<file path="src/rtl/event_sync_arb_pkg.sv">
// event_sync_pkg: shared constants, width helper and parameter-legality check for event_sync_arb.
package event_sync_pkg;
  localparam int MIN_SYNC_STAGES = 2;
  localparam int MAX_SYNC_STAGES = 4;
  localparam int MAX_CHANNELS = 16;
  function automatic int clog2_min1(input int n);
    return (n <= 2) ? 1 : $clog2(n);
  endfunction
  function automatic bit params_ok(input int channels, input int sync_stages, input int cnt_w);
    return (channels >= 1) && (channels <= MAX_CHANNELS) &&
           (sync_stages >= MIN_SYNC_STAGES) && (sync_stages <= MAX_SYNC_STAGES) && (cnt_w >= 1);
  endfunction
endpackage

</file>
<file path="src/rtl/event_sync_arb_sync_toggle_rx.sv">
// sync_toggle_rx: one channel of toggle receive - synchroniser chain, history flop, single-cycle event pulse.
module sync_toggle_rx #(
  parameter int SYNC_STAGES = 2
) (
  input  logic clk,
  input  logic rst_n,
  input  logic toggle_i,
  output logic ev_o
);
  logic [SYNC_STAGES-1:0] sync_q, sync_d;
  logic hist_q;
  assign sync_d = {sync_q[SYNC_STAGES-2:0], toggle_i};
  assign ev_o = sync_q[SYNC_STAGES-1] ^ hist_q;
  always_ff @(posedge clk or negedge rst_n)
    if (!rst_n) begin
      sync_q <= '0;
      hist_q <= 1'b0;
    end else begin
      sync_q <= sync_d;
      hist_q <= sync_q[SYNC_STAGES-1];
    end
endmodule

</file>
<file path="src/rtl/event_sync_arb.sv">
// event_sync_arb: toggle-event receiver with per-channel saturating counters and a round-robin valid/ready port.
// Optional sticky overflow flags are built when EVENT_SYNC_ARB_OVF_EN is defined.
module event_sync_arb
  import event_sync_pkg::*;
#(
  parameter int CHANNELS = 4,
  parameter int SYNC_STAGES = 2,
  parameter int CNT_W = 3,
  localparam int CHAN_W = clog2_min1(CHANNELS)
) (
  input  logic                clk,
  input  logic                rst_n,
  input  logic [CHANNELS-1:0] toggle_in,
  output logic                evt_valid,
  input  logic                evt_ready,
  output logic [CHAN_W-1:0]   evt_chan,
  output logic [CHANNELS-1:0] ovf,
  input  logic [CHANNELS-1:0] ovf_clr
);
  if (!params_ok(CHANNELS, SYNC_STAGES, CNT_W)) begin : g_bad_params
    $error("event_sync_arb: illegal CHANNELS/SYNC_STAGES/CNT_W");
  end
  logic [CHANNELS-1:0] nz;
  logic [CHAN_W-1:0] sel, sel_hi, sel_lo, rr_q, rr_d, chan_q, chan_d;
  logic any_hi, load, valid_q, valid_d;
  for (genvar g = 0; g < CHANNELS; g++) begin : g_ch
    logic ev, ld, sat;
    logic [CNT_W-1:0] cnt_q, cnt_d;
    sync_toggle_rx #(.SYNC_STAGES(SYNC_STAGES)) u_rx (
      .clk     (clk),
      .rst_n   (rst_n),
      .toggle_i(toggle_in[g]),
      .ev_o    (ev)
    );
    assign ld = load & (sel == CHAN_W'(g));
    assign sat = &cnt_q;
    // ev and ld together cancel, so an edge coinciding with a load is never lost
    assign cnt_d = (ev & ~ld) ? (sat ? cnt_q : cnt_q + 1'b1) :
                   (~ev & ld) ? cnt_q - 1'b1 : cnt_q;
    assign nz[g] = |cnt_q;
    always_ff @(posedge clk or negedge rst_n)
      if (!rst_n) cnt_q <= '0;
      else cnt_q <= cnt_d;
`ifdef EVENT_SYNC_ARB_OVF_EN
    logic ovf_q, ovf_d;
    assign ovf_d = (ev & ~ld & sat) | (ovf_q & ~ovf_clr[g]);
    assign ovf[g] = ovf_q;
    always_ff @(posedge clk or negedge rst_n)
      if (!rst_n) ovf_q <= 1'b0;
      else ovf_q <= ovf_d;
`else
    assign ovf[g] = 1'b0;
`endif
  end
`ifndef EVENT_SYNC_ARB_OVF_EN
  logic unused_ovf_clr;
  assign unused_ovf_clr = ^ovf_clr;
`endif
  // lowest pending channel at/above rr_q wins, else lowest pending overall (wrap)
  always_comb begin
    sel_hi = '0;
    sel_lo = '0;
    any_hi = 1'b0;
    for (int k = CHANNELS - 1; k >= 0; k--) begin
      if (nz[k]) sel_lo = CHAN_W'(k);
      if (nz[k] && (CHAN_W'(k) >= rr_q)) begin
        sel_hi = CHAN_W'(k);
        any_hi = 1'b1;
      end
    end
  end
  assign sel = any_hi ? sel_hi : sel_lo;
  assign load = (~valid_q | evt_ready) & (|nz);
  assign valid_d = load | (valid_q & ~evt_ready);
  assign chan_d = load ? sel : chan_q;
  assign rr_d = !load ? rr_q : (sel == CHAN_W'(CHANNELS - 1)) ? '0 : sel + 1'b1;
  always_ff @(posedge clk or negedge rst_n)
    if (!rst_n) begin
      valid_q <= 1'b0;
      chan_q <= '0;
      rr_q <= '0;
    end else begin
      valid_q <= valid_d;
      chan_q <= chan_d;
      rr_q <= rr_d;
    end
  assign evt_valid = valid_q;
  assign evt_chan = chan_q;
endmodule

</file>
<file path="config.mk">
export PLATFORM = ihp-sg13g2
export DESIGN_NAME = event_sync_arb
export DESIGN_NICKNAME = d
export VERILOG_FILES = /design/src/rtl/event_sync_arb_pkg.sv /design/src/rtl/event_sync_arb_sync_toggle_rx.sv /design/src/rtl/event_sync_arb.sv
export SDC_FILE = /design/constraint.sdc
export NUM_CORES = 1
export LEC_CHECK = 0
export ABC_AREA = 0
export BUFFER_PORTS_ARGS = -buffer_cell sg13g2_buf_2
export CAP_MARGIN = 20
export CELL_PAD_IN_SITES_DETAIL_PLACEMENT = 0
export CELL_PAD_IN_SITES_GLOBAL_PLACEMENT = 1
export CORE_UTILIZATION = 51
export DETAILED_ROUTE_END_ITERATION = 6
export PLACE_DENSITY = 0.84
export SETUP_SLACK_MARGIN = 0.15
export SYNTH_ARGS = -nofsm -noshare
export SYNTH_HDL_FRONTEND = slang
export SYNTH_SLANG_ARGS = --single-unit
export TNS_END_PERCENT = 5
</file>
<file path="constraint.sdc">
create_clock -name clk -period 3.86 [get_ports clk]
set_input_delay 0.772 -clock clk [delete_from_list [all_inputs] [get_ports clk]]
set_output_delay 0.772 -clock clk [all_outputs]
set_load 0.05 [all_outputs]
</file>
# Word-level counts from Yosys, hierarchy flattened
# Cells that the tools add are included.
[totals]
register_bits = 29
output_inout_bits = 7
wordCells = 110
inputBits = 11
[op_classes]
magnitude_cmp = 3
eq_ne = 7
n_reduce_logical = 21
mux = 25
addsub = 9
bitwise = 30
[op_table]
columns = ["op", "n"]
rows = [
  ["$mux W3", 12],
  ["$mux W2", 9],
  ["$and A1 B1 Y1", 14],
  ["$add A3 B1 Y3 const B", 4],
  ["$reduce_and A3 Y1", 4],
  ["$reduce_or A12 Y1", 1],
  ["$reduce_or A3 Y1", 4],
  ["$sub A3 B1 Y3 const B", 4],
  ["$not A1 Y1", 10],
  ["$ne A2 B2 Y1 const B", 4],
  ["$reduce_and A2 Y1", 4],
  ["$reduce_bool A2 Y1", 4],
  ["$eq A2 B2 Y1 const B", 2],
  ["$ge A1 B2 Y1 const A", 2],
  ["$mux W1", 4],
  ["$xor A1 B1 Y1", 4],
  ["$logic_and A1 B1 Y1", 3],
  ["$add A2 B1 Y2 const B", 1],
  ["$eq A2 B1 Y1 const B", 1],
  ["$ge A2 B2 Y1 const A", 1],
  ["$logic_not A2 Y1", 1],
  ["$or A1 B1 Y1", 2],
]

# Depth between registers and ports, before layout
# Gate-level depths: netlist of the first run.
[logic_depth]
depth_word = 12
ltp_mapped = 8
mapped_depth_nobuf = 6

# Cells and area by module
# A second synthesis of the first run with hierarchy kept.
[hier_totals]
hier_cells = 156
area_unflattened_um2 = 2685.0
[by_module_without_submodules]
columns = ["mod", "cells_per_inst", "seq_area_each_um2", "n_inst", "area_per_inst_um2"]
rows = [
  ["event_sync_arb", 140, 832.8, 1, 2039.1],
  ["sync_toggle_rx", 4, 147.0, 4, 161.5],
]

# Worst setup path after synthesis of the first run
# OpenSTA, ideal clock, no wires.
[synth_timing]
path_kind = "input to register"
from = "input port evt_ready"
to = "register g_ch[2].cnt_q[1]"
t_arrival_ns = 1.491
stages = 6
required_time_ns = 3.721
setup_time_ns = 0.139
path_slack_ns = 2.230
path_cell_list = "nor2b_1 or2_1 buf_4 or4_2 and3_1 nor4_1"
[synth_via]
elab_chain_len = 7
elab_cells_between_ends = 10
cone_classes = "eq/ne: 1; mux: 1; bitwise: 6; reduce/logical: 2"
[synth_rtl]
columns = ["item", "line", "text"]
rows = [
  ["from (decl)", "event_sync_arb.sv:15", "input logic evt_ready,"],
  ["$or A1 B1 Y1 (*)", "event_sync_arb.sv:73", "assign load = (~valid_q | evt_ready) & (|nz);"],
  ["$and A1 B1 Y1 (*)", "event_sync_arb.sv:73", ""],
  ["$and A1 B1 Y1 (*)", "event_sync_arb.sv:35", "assign ld = load & (sel == CHAN_W'(g));"],
  ["$not A1 Y1", "event_sync_arb.sv:38", "assign cnt_d = (ev & ~ld) ? (sat ? cnt_q : cnt_q + 1'b1) :"],
  ["$and A1 B1 Y1", "event_sync_arb.sv:38", ""],
  ["$ne A2 B2 Y1 (no source line) / $reduce_bool A2 Y1 (equally long branches)", "n/a", ""],
  ["$reduce_and A2 Y1 (no source line)", "n/a", ""],
  ["to (signal assigned)", "event_sync_arb.sv:43", "else cnt_q <= cnt_d;"],
  ["to (decl)", "event_sync_arb.sv:28", "logic [CNT_W-1:0] cnt_q, cnt_d;"],
]
# Mark *: on every way between the ends. The rest lies on a longest branch, timed or not.
# A chain may end at the register's enable or synchronous reset.

# Worst setup path in the final report of the first run
[layout_timing]
from = "register g_ch[0].cnt_q[2]"
to = "register g_ch[2].cnt_q[1]"
[layout_via]
elab_chain_len = 10
elab_cells_between_ends = 17
cone_classes = "eq/ne: 2; mux: 5; bitwise: 5; reduce/logical: 5"
[layout_rtl]
columns = ["item", "line", "text"]
rows = [
  ["from (decl)", "event_sync_arb.sv:28", ""],
  ["from (signal assigned)", "event_sync_arb.sv:43", ""],
  ["$reduce_or A3 Y1", "event_sync_arb.sv:40", "assign nz[g] = |cnt_q;"],
  ["$logic_and A1 B1 Y1", "event_sync_arb.sv:66", "if (nz[k] && (CHAN_W'(k) >= rr_q)) begin"],
  ["$mux W2 / $mux W1 (equally long branches)", "event_sync_arb.sv:66", ""],
  ["$mux W2", "event_sync_arb.sv:72", "assign sel = any_hi ? sel_hi : sel_lo;"],
  ["$eq A2 B2 Y1", "event_sync_arb.sv:35", ""],
  ["$and A1 B1 Y1 (*)", "event_sync_arb.sv:35", ""],
  ["$not A1 Y1", "event_sync_arb.sv:38", ""],
  ["$and A1 B1 Y1", "event_sync_arb.sv:38", ""],
  ["$ne A2 B2 Y1 (no source line) / $reduce_bool A2 Y1 (equally long branches)", "n/a", ""],
  ["$reduce_and A2 Y1 (no source line)", "n/a", ""],
]
# Marked as above.

==> results of run 1 <==
## stage by stage
step / util, % / hold slack, ps / cell area, µm² / power [µW] / instances
after global placement: 53.6 / 184 / 2810 / 774 / 162
after global routing: 56.4 / 199 / 2950 / 1000 / 174
after detailed placement: 53.6 / 186 / 2810 / 787 / 162
final: 56.4 / 195 / 2950 / 946 / 174
after floorplan: - / 184 / 2790 / 748 / 155
after CTS: 56.4 / 198 / 2950 / 950 / 174
## flip-flops by register name (all words and copies together) (netlist names)
name              cells
g_ch.u_rx.sync_q      8
g_ch.cnt_q           12
rr_q                  2
evt_chan              2
g_ch.u_rx.hist_q      4
evt_valid             1
## power by group through the flow
stage                     combinational (µW)  sequential (µW)  clock (µW)
final                                    262              525         159
after global routing                     292              533         178
after CTS                                261              526         163
after detailed placement                 258              529           0
after global placement                   249              525           0
after floorplan                          213              535           0
## per-layer routing
metal | GRT usage, % | vias to the layer above
Metal1 | - | 599
Metal2 | 13.9 | 490
Metal3 | 7.61 | 21
Metal4 | 0.364 | 0
Metal5 | 0 | -
## area by class of cell
type                    instances  area [µm²]
multi-input cells             103        1170
tie cells                       4        29.0
clock inverters                 3        16.3
clock buffers                   9         131
flip-flops and latches         29        1420
fillers                       280        2290
repair buffers                 16         132
inverters                      10        54.4
## worst min-delay path by stage
| stage | start | end | slack, ps | depth (start not counted) |
|---|---|---|---|---|
| after floorplan | g_ch[0].u_rx.sync_q[0]$_DFF_PN0_ | g_ch[0].u_rx.sync_q[1]$_DFF_PN0_ | 180 | 0 |
| after global placement | g_ch[0].u_rx.sync_q[0]$_DFF_PN0_ | g_ch[0].u_rx.sync_q[1]$_DFF_PN0_ | 180 | 0 |
| after detailed placement | g_ch[1].u_rx.sync_q[0]$_DFF_PN0_ | g_ch[1].u_rx.sync_q[1]$_DFF_PN0_ | 190 | 0 |
| after CTS | g_ch[0].u_rx.sync_q[0]$_DFF_PN0_ | g_ch[0].u_rx.sync_q[1]$_DFF_PN0_ | 200 | 0 |
| after global routing | g_ch[0].u_rx.sync_q[0]$_DFF_PN0_ | g_ch[0].u_rx.sync_q[1]$_DFF_PN0_ | 200 | 0 |
| final | g_ch[0].u_rx.sync_q[0]$_DFF_PN0_ | g_ch[0].u_rx.sync_q[1]$_DFF_PN0_ | 200 | 0 |
## cells by family after synthesis
kind of cell | Yosys count | share of synthesized area [%]
and+or+nand+nor | 57 | 21.4
AOI/OAI and AO/OA | 29 | 10.9
DFF | 29 | 51.3
buffers and inverters | 19 | 6.10
xor gates and xnor gates | 9 | 4.72
muxes | 8 | 5.31
other | 1 | 0.262
## synthesized netlist by cell type (3+ instances only)
library cell | count | area [µm²]
nand2b_1 | 5 | 45.4
a21oi_1 | 8 | 72.6
or3_1 | 4 | 50.8
a22oi_1 | 3 | 32.5
nand2_1 | 5 | 36.3
inv_1 | 10 | 54.4
o21ai_1 | 10 | 90.7
xnor2_1 | 5 | 72.6
dfrbpq_1 | 29 | 1420
xor2_1 | 4 | 58.1
nor3_1 | 5 | 45.4
mux2_1 | 7 | 127
and3_1 | 3 | 38.1
nand3_1 | 5 | 45.4
nor2b_1 | 5 | 45.4
nand3b_1 | 3 | 38.1
buf_1 | 4 | 29.0
nor2_1 | 6 | 43.5
a21o_1 | 6 | 76.2
nor4_1 | 4 | 43.5
## worst register-to-register path: stages (launching register included)
cell      delay, ps
dfrbpq_1        220
or3_1           180
a221oi_1        160
o21ai_1         190
buf_1           190
or4_2           300
and3_1          100
nor4_1          150
==> out/results.txt, run 1 <==
Status: completed
Global-route wire length before repair: 6.85 mm
Layout area overhead: 6.75%
Crit path depth: 7
Post-CTS Setup Inserts: 0
Number of port buffers: 9
Reg2reg path depth: 7
Die Ht: 109 µm
Max-slew violations: 0
F_max: 613 MHz
Die extent in x: 109 µm
Switching share of power: 27.5%
Core area: 0.00524 mm²
Die ar.: 0.0118 mm²
CP Launch Type: flop
Power Internal: 686 µW
CTS Hold Bufs: 0
Dpl hpwl: 2.98 mm
Routed vias/inst: 6.38
Synth cell types: 34
Slew margin rel.: 89.6%
Hold Crit Class: flop to flop
Syn Inst Count: 152
TAP cells: 0
Initial antenna violation count: 0
Crit path to: g_ch[2].cnt_q[1]$_DFFE_PN0P_
Total grt overflow: 0
Endpoints failing setup: 0
Pre-CTS WS: 2090 ps
PD cells: 320 mW/mm²
Worst-path clk slew: 40 ps
Global placer's final weighted congestion: 0.473
Crit. End Element: flop
Static leakage: 0.158 µW
TritonCTS clock tree: built
Crit-path leading delay family: simple AND/OR/NAND/NOR gates
Drt first-iter violations: 96
WL/cell: 23.0 µm
Tcrit/Tclk final: 42.3%
R2R Path End: g_ch[2].cnt_q[1]$_DFFE_PN0P_
Slowest CP cell: or4_2
FP Rows: 19
Metal4 wire length: 122 µm
Worst EP required: 3930 ps
Unrepaired setup endpoints after global routing: no
Sequential share of power: 55.5%
Cell Area, Synth: 0.00277 mm²
IO Pins: 18
Final WL: 4.00 mm
N_diodes: 0
Net Sw Power: 260 µW
Overall Global Routing Usage: 5.23%
Largest net degree at the start of global routing: 9
Final hold violations: 0
Kind of critical path: flop to flop
Max Used Layer: Metal4
Cts bufs inserted: 9
Initial Util: 52.8%
CTS resizes: 0
Max-fanout violation count: 0
Register area share after synthesis: 51.3%
Clock skew: 5.60 ps
Crit-path cells: or3_1, a221oi_1, o21ai_1, buf_1, or4_2, and3_1, nor4_1
Share of layout cells above drive strength 1: 14.4%
WL Metal3: 1.72 mm
Clock sink count: 29
Setup_tns: 0 ps
Nets@finish: 184
Max cap viols: 0
CP startpoint: g_ch[0].cnt_q[2]$_DFFE_PN0P_
Residual DRC: 0
Clock network power share: 16.8%
Top FF cell, synth: dfrbpq_1
Drt pass-1 iters: 4
CP Max Fanout: 7
Number of global-route vias before repair: 1173
Routed Metal2 length: 2.15 mm
Worst Path Buf+Inv: 1
Commonest non-fill, non-tap cell in the layout: dfrbpq_1
Warnings, synthesis: 1
Max VDD drop: 2140 µV
PnR worst setup slack: 2230 ps
Mean area per synthesized cell: 18.2 µm²
Most frequent cells in the layout: dfrbpq_1 (29), inv_1 (13), o21ai_1 (10)
Slew @ Worst Pin: 262 ps
Clock Root Buffer: buf_4
H-tree depth: 3
FF+latch count, synth: 29
Crit path arrival time: 1710 ps
CP max stage delay: 300 ps
Detail Route Antenna Nets: 0
RR Startpoint: g_ch[0].cnt_q[2]$_DFFE_PN0P_
Logic pwr share: 27.7%
Clk Latency, worst-skew pair: 220 ps
Reg2reg setup slack: 2230 ps
Clk buf depth: 2
Vias: 1110
Crit path time final: 1630 ps
Note: power is estimated with default switching activity, not from simulation.
==> run 2, diff against run 1 <==
- CORE_UTILIZATION: 51 -> 47
- PLACE_DENSITY: 0.84 -> 0.78
- clock period: 3.86 -> 1.6 ns (I/O delays scaled with it)
==> run 2 against run 1 <==
Compared with the run above: first-iteration DRC count down 30%; sequential power is 140% higher; largest power group unchanged; sequential share of layout area decreased by 2.8 points; global-route usage is 0.11 points lower; worst hold slack got worse by 9.7 ps; via count is 9.1% higher; non-clock buffer count increased by 20; routed wire length grew 9.2%; worst setup slack worse by 2100 ps; core utilization increased by 1.4 points; critical path depth did not move; maximum frequency grew 11%.
==> out/results.txt, run 2 (synthesis gave the netlist of run 1 again) <==
Kind of critical path: flop to flop (unchanged)
Most frequent cells in the layout: buf_1 (23), dfrbpq_1 (22), buf_2 (13) (was dfrbpq_1 (29), inv_1 (13), o21ai_1 (10))
Clk Latency, worst-skew pair: 220 ps (about the same)
Share of layout cells above drive strength 1: 22.2% (was 14.4%)
Die Ht: 112 µm (was 109 µm)
Clk buf depth: 2 (unchanged)
Clock skew: 5.74 ps (was 5.60 ps)
PnR Total Power: 2420 µW (was 946 µW)
Max cap viols: 0 (unchanged)
IO Pins: 18 (unchanged)
WL Metal3: 1.78 mm (was 1.72 mm)
Largest Register: g_ch.cnt_q (unchanged)
F_max: 682 MHz (was 613 MHz)
Number of global-route vias before repair: 1160 (was 1173)
Global placer's final weighted congestion: 0.484 (was 0.473)
Crit-path leading delay family: simple AND/OR/NAND/NOR gates (unchanged)
TritonCTS clock tree: built (unchanged)
Final hold violations: 0 (unchanged)
Global-route wire length before repair: 6.83 mm (was 6.85 mm)
Tcrit/Tclk final: 91.6% (was 42.3%)
Static leakage: 0.163 µW (was 0.158 µW)
Drt pass-1 iters: 4 (unchanged)
Crit. End Element: flop (unchanged)
Max-slew violations: 0 (unchanged)
Worst EP required: 1700 ps (was 3930 ps)
Die ar.: 0.0125 mm² (was 0.0118 mm²)
Drt first-iter violations: 67 (was 96)
CP max stage delay: 210 ps (was 300 ps)
Crit path arrival time: 1570 ps (was 1710 ps)
TAP cells: 0 (unchanged)
Overall Global Routing Usage: 5.12% (was 5.23%)
CP Launch Type: flop (unchanged)
FP Rows: 19 (unchanged)
FILL cells: 292 (was 280)
Cts bufs inserted: 9 (unchanged)
Max VDD drop: 4870 µV (was 2140 µV)
Hold Crit Class: primary input to flop (was flop to flop)
Crit-path cells: or3_1, a221oi_1, o21ai_1, buf_2, nor3_2, mux2_1, mux2_1 (was or3_1, a221oi_1, o21ai_1, buf_1, or4_2, and3_1, nor4_1)
Detail Route Antenna Nets: 0 (unchanged)
Placed Cells: 168 (was 162)
Total grt overflow: 0 (unchanged)
Largest registers: g_ch.cnt_q: 12 flops, g_ch.u_rx.sync_q: 8 flops, g_ch.u_rx.hist_q: 4 flops (unchanged)
Commonest non-fill, non-tap cell in the layout: buf_1 (was dfrbpq_1)
Max-fanout violation count: 0 (unchanged)
Non-Filler Instances: 194 (was 174)
Routed vias/inst: 6.24 (was 6.38)
Die extent in x: 112 µm (was 109 µm)
Setup_tns: 0 ps (unchanged)
WL/cell: 22.5 µm (was 23.0 µm)
Slowest CP cell: mux2_1 (was or4_2)
Crit path time final: 1470 ps (was 1630 ps)
Nets@finish: 204 (was 184)
Status: completed (unchanged)
Endpoints failing setup: 0 (unchanged)
Worst-path clk slew: 40 ps (about the same)
Final Util: 57.7% (was 56.4%)
Slew margin rel.: 91.0% (was 89.6%)
Hold slack: 185 ps (was 195 ps)
Unrepaired setup endpoints after global routing: yes (was no)
Dpl hpwl: 2.90 mm (was 2.98 mm)
Vias: 1211 (was 1110)
Largest net degree at the start of global routing: 9 (unchanged)
Routed Metal2 length: 2.45 mm (was 2.15 mm)
Metal4 wire length: 139 µm (was 122 µm)
Residual DRC: 0 (unchanged)
PD cells: 764 mW/mm² (was 320 mW/mm²)
Worst path most repeated cell: mux2_1
N_diodes: 0 (unchanged)
Worst Path Buf+Inv: 1 (unchanged)
Largest register FFs: 12 (unchanged)
Number of port buffers: 9 (unchanged)
Clock sink count: 29 (unchanged)
Initial antenna violation count: 0 (unchanged)
Clock Root Buffer: buf_4 (unchanged)
Initial Util: 50.5% (was 52.8%)
Core area: 0.00548 mm² (was 0.00524 mm²)
Slew @ Worst Pin: 226 ps (was 262 ps)
Final WL: 4.37 mm (was 4.00 mm)
CP Max Fanout: 5 (was 7)
H-tree depth: 3 (unchanged)
Layout area overhead: 14.4% (was 6.75%)
run 2: final timing paths:
check,from,endpoint,slack [ps],cells after the start
worst max-delay path,g_ch[0].cnt_q[0]$_DFFE_PN0P_,g_ch[3].cnt_q[0]$_DFFE_PN0P_,130,7
worst min-delay path,toggle_in[2],g_ch[2].u_rx.sync_q[0]$_DFF_PN0_,190,1
worst max register to register,g_ch[0].cnt_q[0]$_DFFE_PN0P_,g_ch[3].cnt_q[0]$_DFFE_PN0P_,130,7
worst min register to register,g_ch[1].u_rx.sync_q[0]$_DFF_PN0_,g_ch[1].u_rx.sync_q[1]$_DFF_PN0_,190,0
max in group asynchronous,rst_n,evt_valid$_DFF_PN0_,970,2
min in group asynchronous,rst_n,rr_q[0]$_DFFE_PN0P_,330,1
run 2: power by group:
part           internal, µW  switching (µW)  total, µW
registers              1180            97.6       1270
logic                   348             404        752
clock network           211             180        391
total                  1740             681       2420
run 2: area by class of cell:
type                       count  area, µm²  share of cell area (%)
sequential                    29       1430                    45.3
clock buffer                   9        131                    4.13
inverter                      10       56.2                    1.78
tie                            4       29.0                   0.917
timing repair buffer          36        285                    9.00
multi-input combinational    103       1210                    38.4
clock inverter                 3       16.3                   0.516
run 2: worst register-to-register path, stage by stage (launching register included):
cell	delay (ps)
dfrbpq_2	190
or3_1	200
a221oi_1	190
o21ai_1	140
buf_2	130
nor3_2	170
mux2_1	210
mux2_1	110
run 2: timing repair:
| item | in CTS | in global routing |
|---|---|---|
| gates resized for setup | 1 | 16 |
| setup buffers | 3 | 11 |
| hold buffers | 0 | 0 |
| pin swaps | 2 | 10 |
| setup endpoints to repair | 6 | 12 |
run 2: per-stage QoR:
stage	worst slack [ps]	cell area [µm²]
finish	135	3160
global route	57.3	3160
CTS	122	3020
detailed placement	88.1	2850
global placement	133	2850
floorplan	238	2790
run 2: per-layer routing:
metal	track usage (%)	vias to the layer above	share of wire, %
Metal1	-	638	-
Metal2	13.5	540	56
Metal3	7.68	33	41
Metal4	0	0	3.2
Metal5	0	-	0
==> run 3, diff against run 2 <==
- RECOVER_POWER: unset -> 25
- REMOVE_ABC_BUFFERS: unset -> 1
==> run 3 against run 2 <==
Compared with the run above: core utilization shrank 1.6 points; worst setup slack better by 69 ps; worst hold slack improved by 4.6 ps; final cell count is 4.1% lower; die area stayed put; clock-buffer cell count did not move; power fell by 3.1%; sequential cell count is the same.
==> out/results.txt, run 3 (synthesis gave the netlist of run 1 again) <==
Commonest non-fill, non-tap cell in the layout: dfrbpq_1 (was buf_1)
Setup_tns: 0 ps (unchanged)
Clock Root Buffer: buf_4 (unchanged)
FILL cells: 303 (was 292)
Number of global-route vias before repair: 1123 (was 1160)
Max-slew violations: 0 (unchanged)
Drt pass-1 iters: 4 (unchanged)
Static leakage: 0.165 µW (was 0.163 µW)
Worst-path clk slew: 40 ps (about the same)
Hold slack: 190 ps (was 185 ps)
N_diodes: 0 (unchanged)
Die ar.: 0.0125 mm² (unchanged)
Final hold violations: 0 (unchanged)
Share of layout cells above drive strength 1: 17.7% (was 22.2%)
Layout area overhead: 11.1% (was 14.4%)
TritonCTS clock tree: built (unchanged)
Largest net degree at the start of global routing: 9 (unchanged)
CTS Hold Bufs: 0 (unchanged)
Slew margin rel.: 90.7% (was 91.0%)
Die extent in x: 112 µm (unchanged)
CP startpoint: g_ch[0].cnt_q[2]$_DFFE_PN0P_ (was g_ch[0].cnt_q[0]$_DFFE_PN0P_)
Die Ht: 112 µm (unchanged)
TAP cells: 0 (unchanged)
Crit path arrival time: 1490 ps (was 1570 ps)
Clock sink count: 29 (unchanged)
Largest Register: g_ch.cnt_q (unchanged)
Cts bufs inserted: 9 (unchanged)
Initial antenna violation count: 0 (unchanged)
Overall Global Routing Usage: 4.99% (was 5.12%)
Worst hold start: toggle_in[1] (was toggle_in[2])
Non-Filler Instances: 186 (was 194)
Dpl hpwl: 2.99 mm (was 2.90 mm)
Clk buf depth: 2 (unchanged)
Routed vias/inst: 6.12 (was 6.24)
CP Max Fanout: 6 (was 5)
Residual DRC: 0 (unchanged)
DP Area: 0.00283 mm² (was 0.00285 mm²)
Nets@finish: 196 (was 204)
Tcrit/Tclk final: 87.3% (was 91.6%)
Reg2reg setup slack: 200 ps (was 130 ps)
Initial Util: 50.5% (unchanged)
PnR Total Power: 2340 µW (was 2420 µW)
Slew @ Worst Pin: 233 ps (was 226 ps)
Crit. End Element: flop (unchanged)
CP Launch Type: flop (unchanged)
RR Startpoint: g_ch[0].cnt_q[2]$_DFFE_PN0P_ (was g_ch[0].cnt_q[0]$_DFFE_PN0P_)
PD cells: 762 mW/mm² (was 764 mW/mm²)
Largest register FFs: 12 (unchanged)
Detail Route Antenna Nets: 0 (unchanged)
Vias: 1138 (was 1211)
Final instance area: 0.00308 mm² (was 0.00316 mm²)
Hold Crit Class: primary input to flop (unchanged)
Endpoints failing setup: 0 (unchanged)
Global-route wire length before repair: 6.64 mm (was 6.83 mm)
F_max: 716 MHz (was 682 MHz)
Clock skew: 4.99 ps (was 5.74 ps)
Global placer's final weighted congestion: 0.486 (was 0.484)
WL/cell: 22.0 µm (was 22.5 µm)
Max VDD drop: 11000 µV (was 4870 µV)
Final WL: 4.10 mm (was 4.37 mm)
Clk Latency, worst-skew pair: 220 ps (about the same)
Unrepaired setup endpoints after global routing: yes (unchanged)
Drt first-iter violations: 113 (was 67)
Most frequent cells in the layout: dfrbpq_1 (26), buf_1 (16), inv_1 (13) (was buf_1 (23), dfrbpq_1 (22), buf_2 (13))
Total grt overflow: 0 (unchanged)
Core area: 0.00548 mm² (unchanged)
Number of port buffers: 9 (unchanged)
H-tree depth: 3 (unchanged)
Worst EP required: 1700 ps (about the same)
Placed Cells: 165 (was 168)
Kind of critical path: flop to flop (unchanged)
Largest registers: g_ch.cnt_q: 12 flops, g_ch.u_rx.sync_q: 8 flops, g_ch.u_rx.hist_q: 4 flops (unchanged)
Status: completed (unchanged)
IO Pins: 18 (unchanged)
FP Rows: 19 (unchanged)
Max-fanout violation count: 0 (unchanged)
Crit path time final: 1400 ps (was 1470 ps)
Max cap viols: 0 (unchanged)
run 3: cell types whose count changed in the layout (fill, tap and decap cells not counted), moves of 2 or more:
cell,previous run,this run
buf_1,23,16
dfrbpq_1,22,26
dfrbpq_2,7,3
buf_2,13,10
buf_4,9,11
nor3_1,3,5
nor3_2,3,1
run 3: what timing repair did:
item                                   in CTS  in global routing
pin swaps                                   1                  4
setup endpoints to repair                   4                 12
resized for setup                           2                  5
endpoints found under the hold margin       0                  0
setup buffers                               0                  9
run 3: where the power goes:
| part | switching (µW) | total, µW | internal (µW) |
|---|---|---|---|
| Combinational | 364 | 685 | 321 |
| Clock | 171 | 381 | 211 |
| Sequential | 106 | 1280 | 1170 |
| Total | 640 | 2340 | 1700 |
run 3: critical path, cell delays in order (launching register included):
cell and delay (ps):
dfrbpq_2 210, or3_1 170, buf_1 90, nor4_2 180, nor2_1 140, nand3_1 110, buf_4 120, a21o_1 100
and4_1 160
run 3: worst paths after layout:
path,to,depth (start not counted)
max in group asynchronous,g_ch[0].u_rx.sync_q[0]$_DFF_PN0_,2
min,g_ch[1].u_rx.sync_q[0]$_DFF_PN0_,1
max reg2reg,g_ch[0].cnt_q[1]$_DFFE_PN0P_,8
min reg2reg,g_ch[2].u_rx.sync_q[1]$_DFF_PN0_,0
max,g_ch[0].cnt_q[1]$_DFFE_PN0P_,8
min in group asynchronous,g_ch[1].cnt_q[1]$_DFFE_PN0P_,1
run 3: routing by layer:
| layer | vias up | wire [µm] | GRT usage (%) |
|---|---|---|---|
| Metal1 | 616 | - | - |
| Metal2 | 508 | 2150 | 12.7 |
| Metal3 | 14 | 1860 | 7.86 |
| Metal4 | 0 | 89 | 0 |
| Metal5 | - | 0 | 0 |
run 3: cell type report:
type                            count  area [µm²]  share of cell area (%)
Multi-Input combinational cell    103        1180                    38.5
Tie cell                            4        29.0                   0.944
Clock inverter                      3        16.3                   0.531
Sequential cell                    29        1430                    46.4
Timing Repair Buffer               28         236                    7.67
Inverter                           10        54.4                    1.77
Clock buffer                        9         131                    4.25
run 3: stage by stage:
step                      util, %  setup WS (ps)
after CTS                    54.4            156
after detailed placement     51.6            119
after global placement       51.6            140
final                        56.1            204
after global routing         56.1           83.7
after floorplan                 -            112
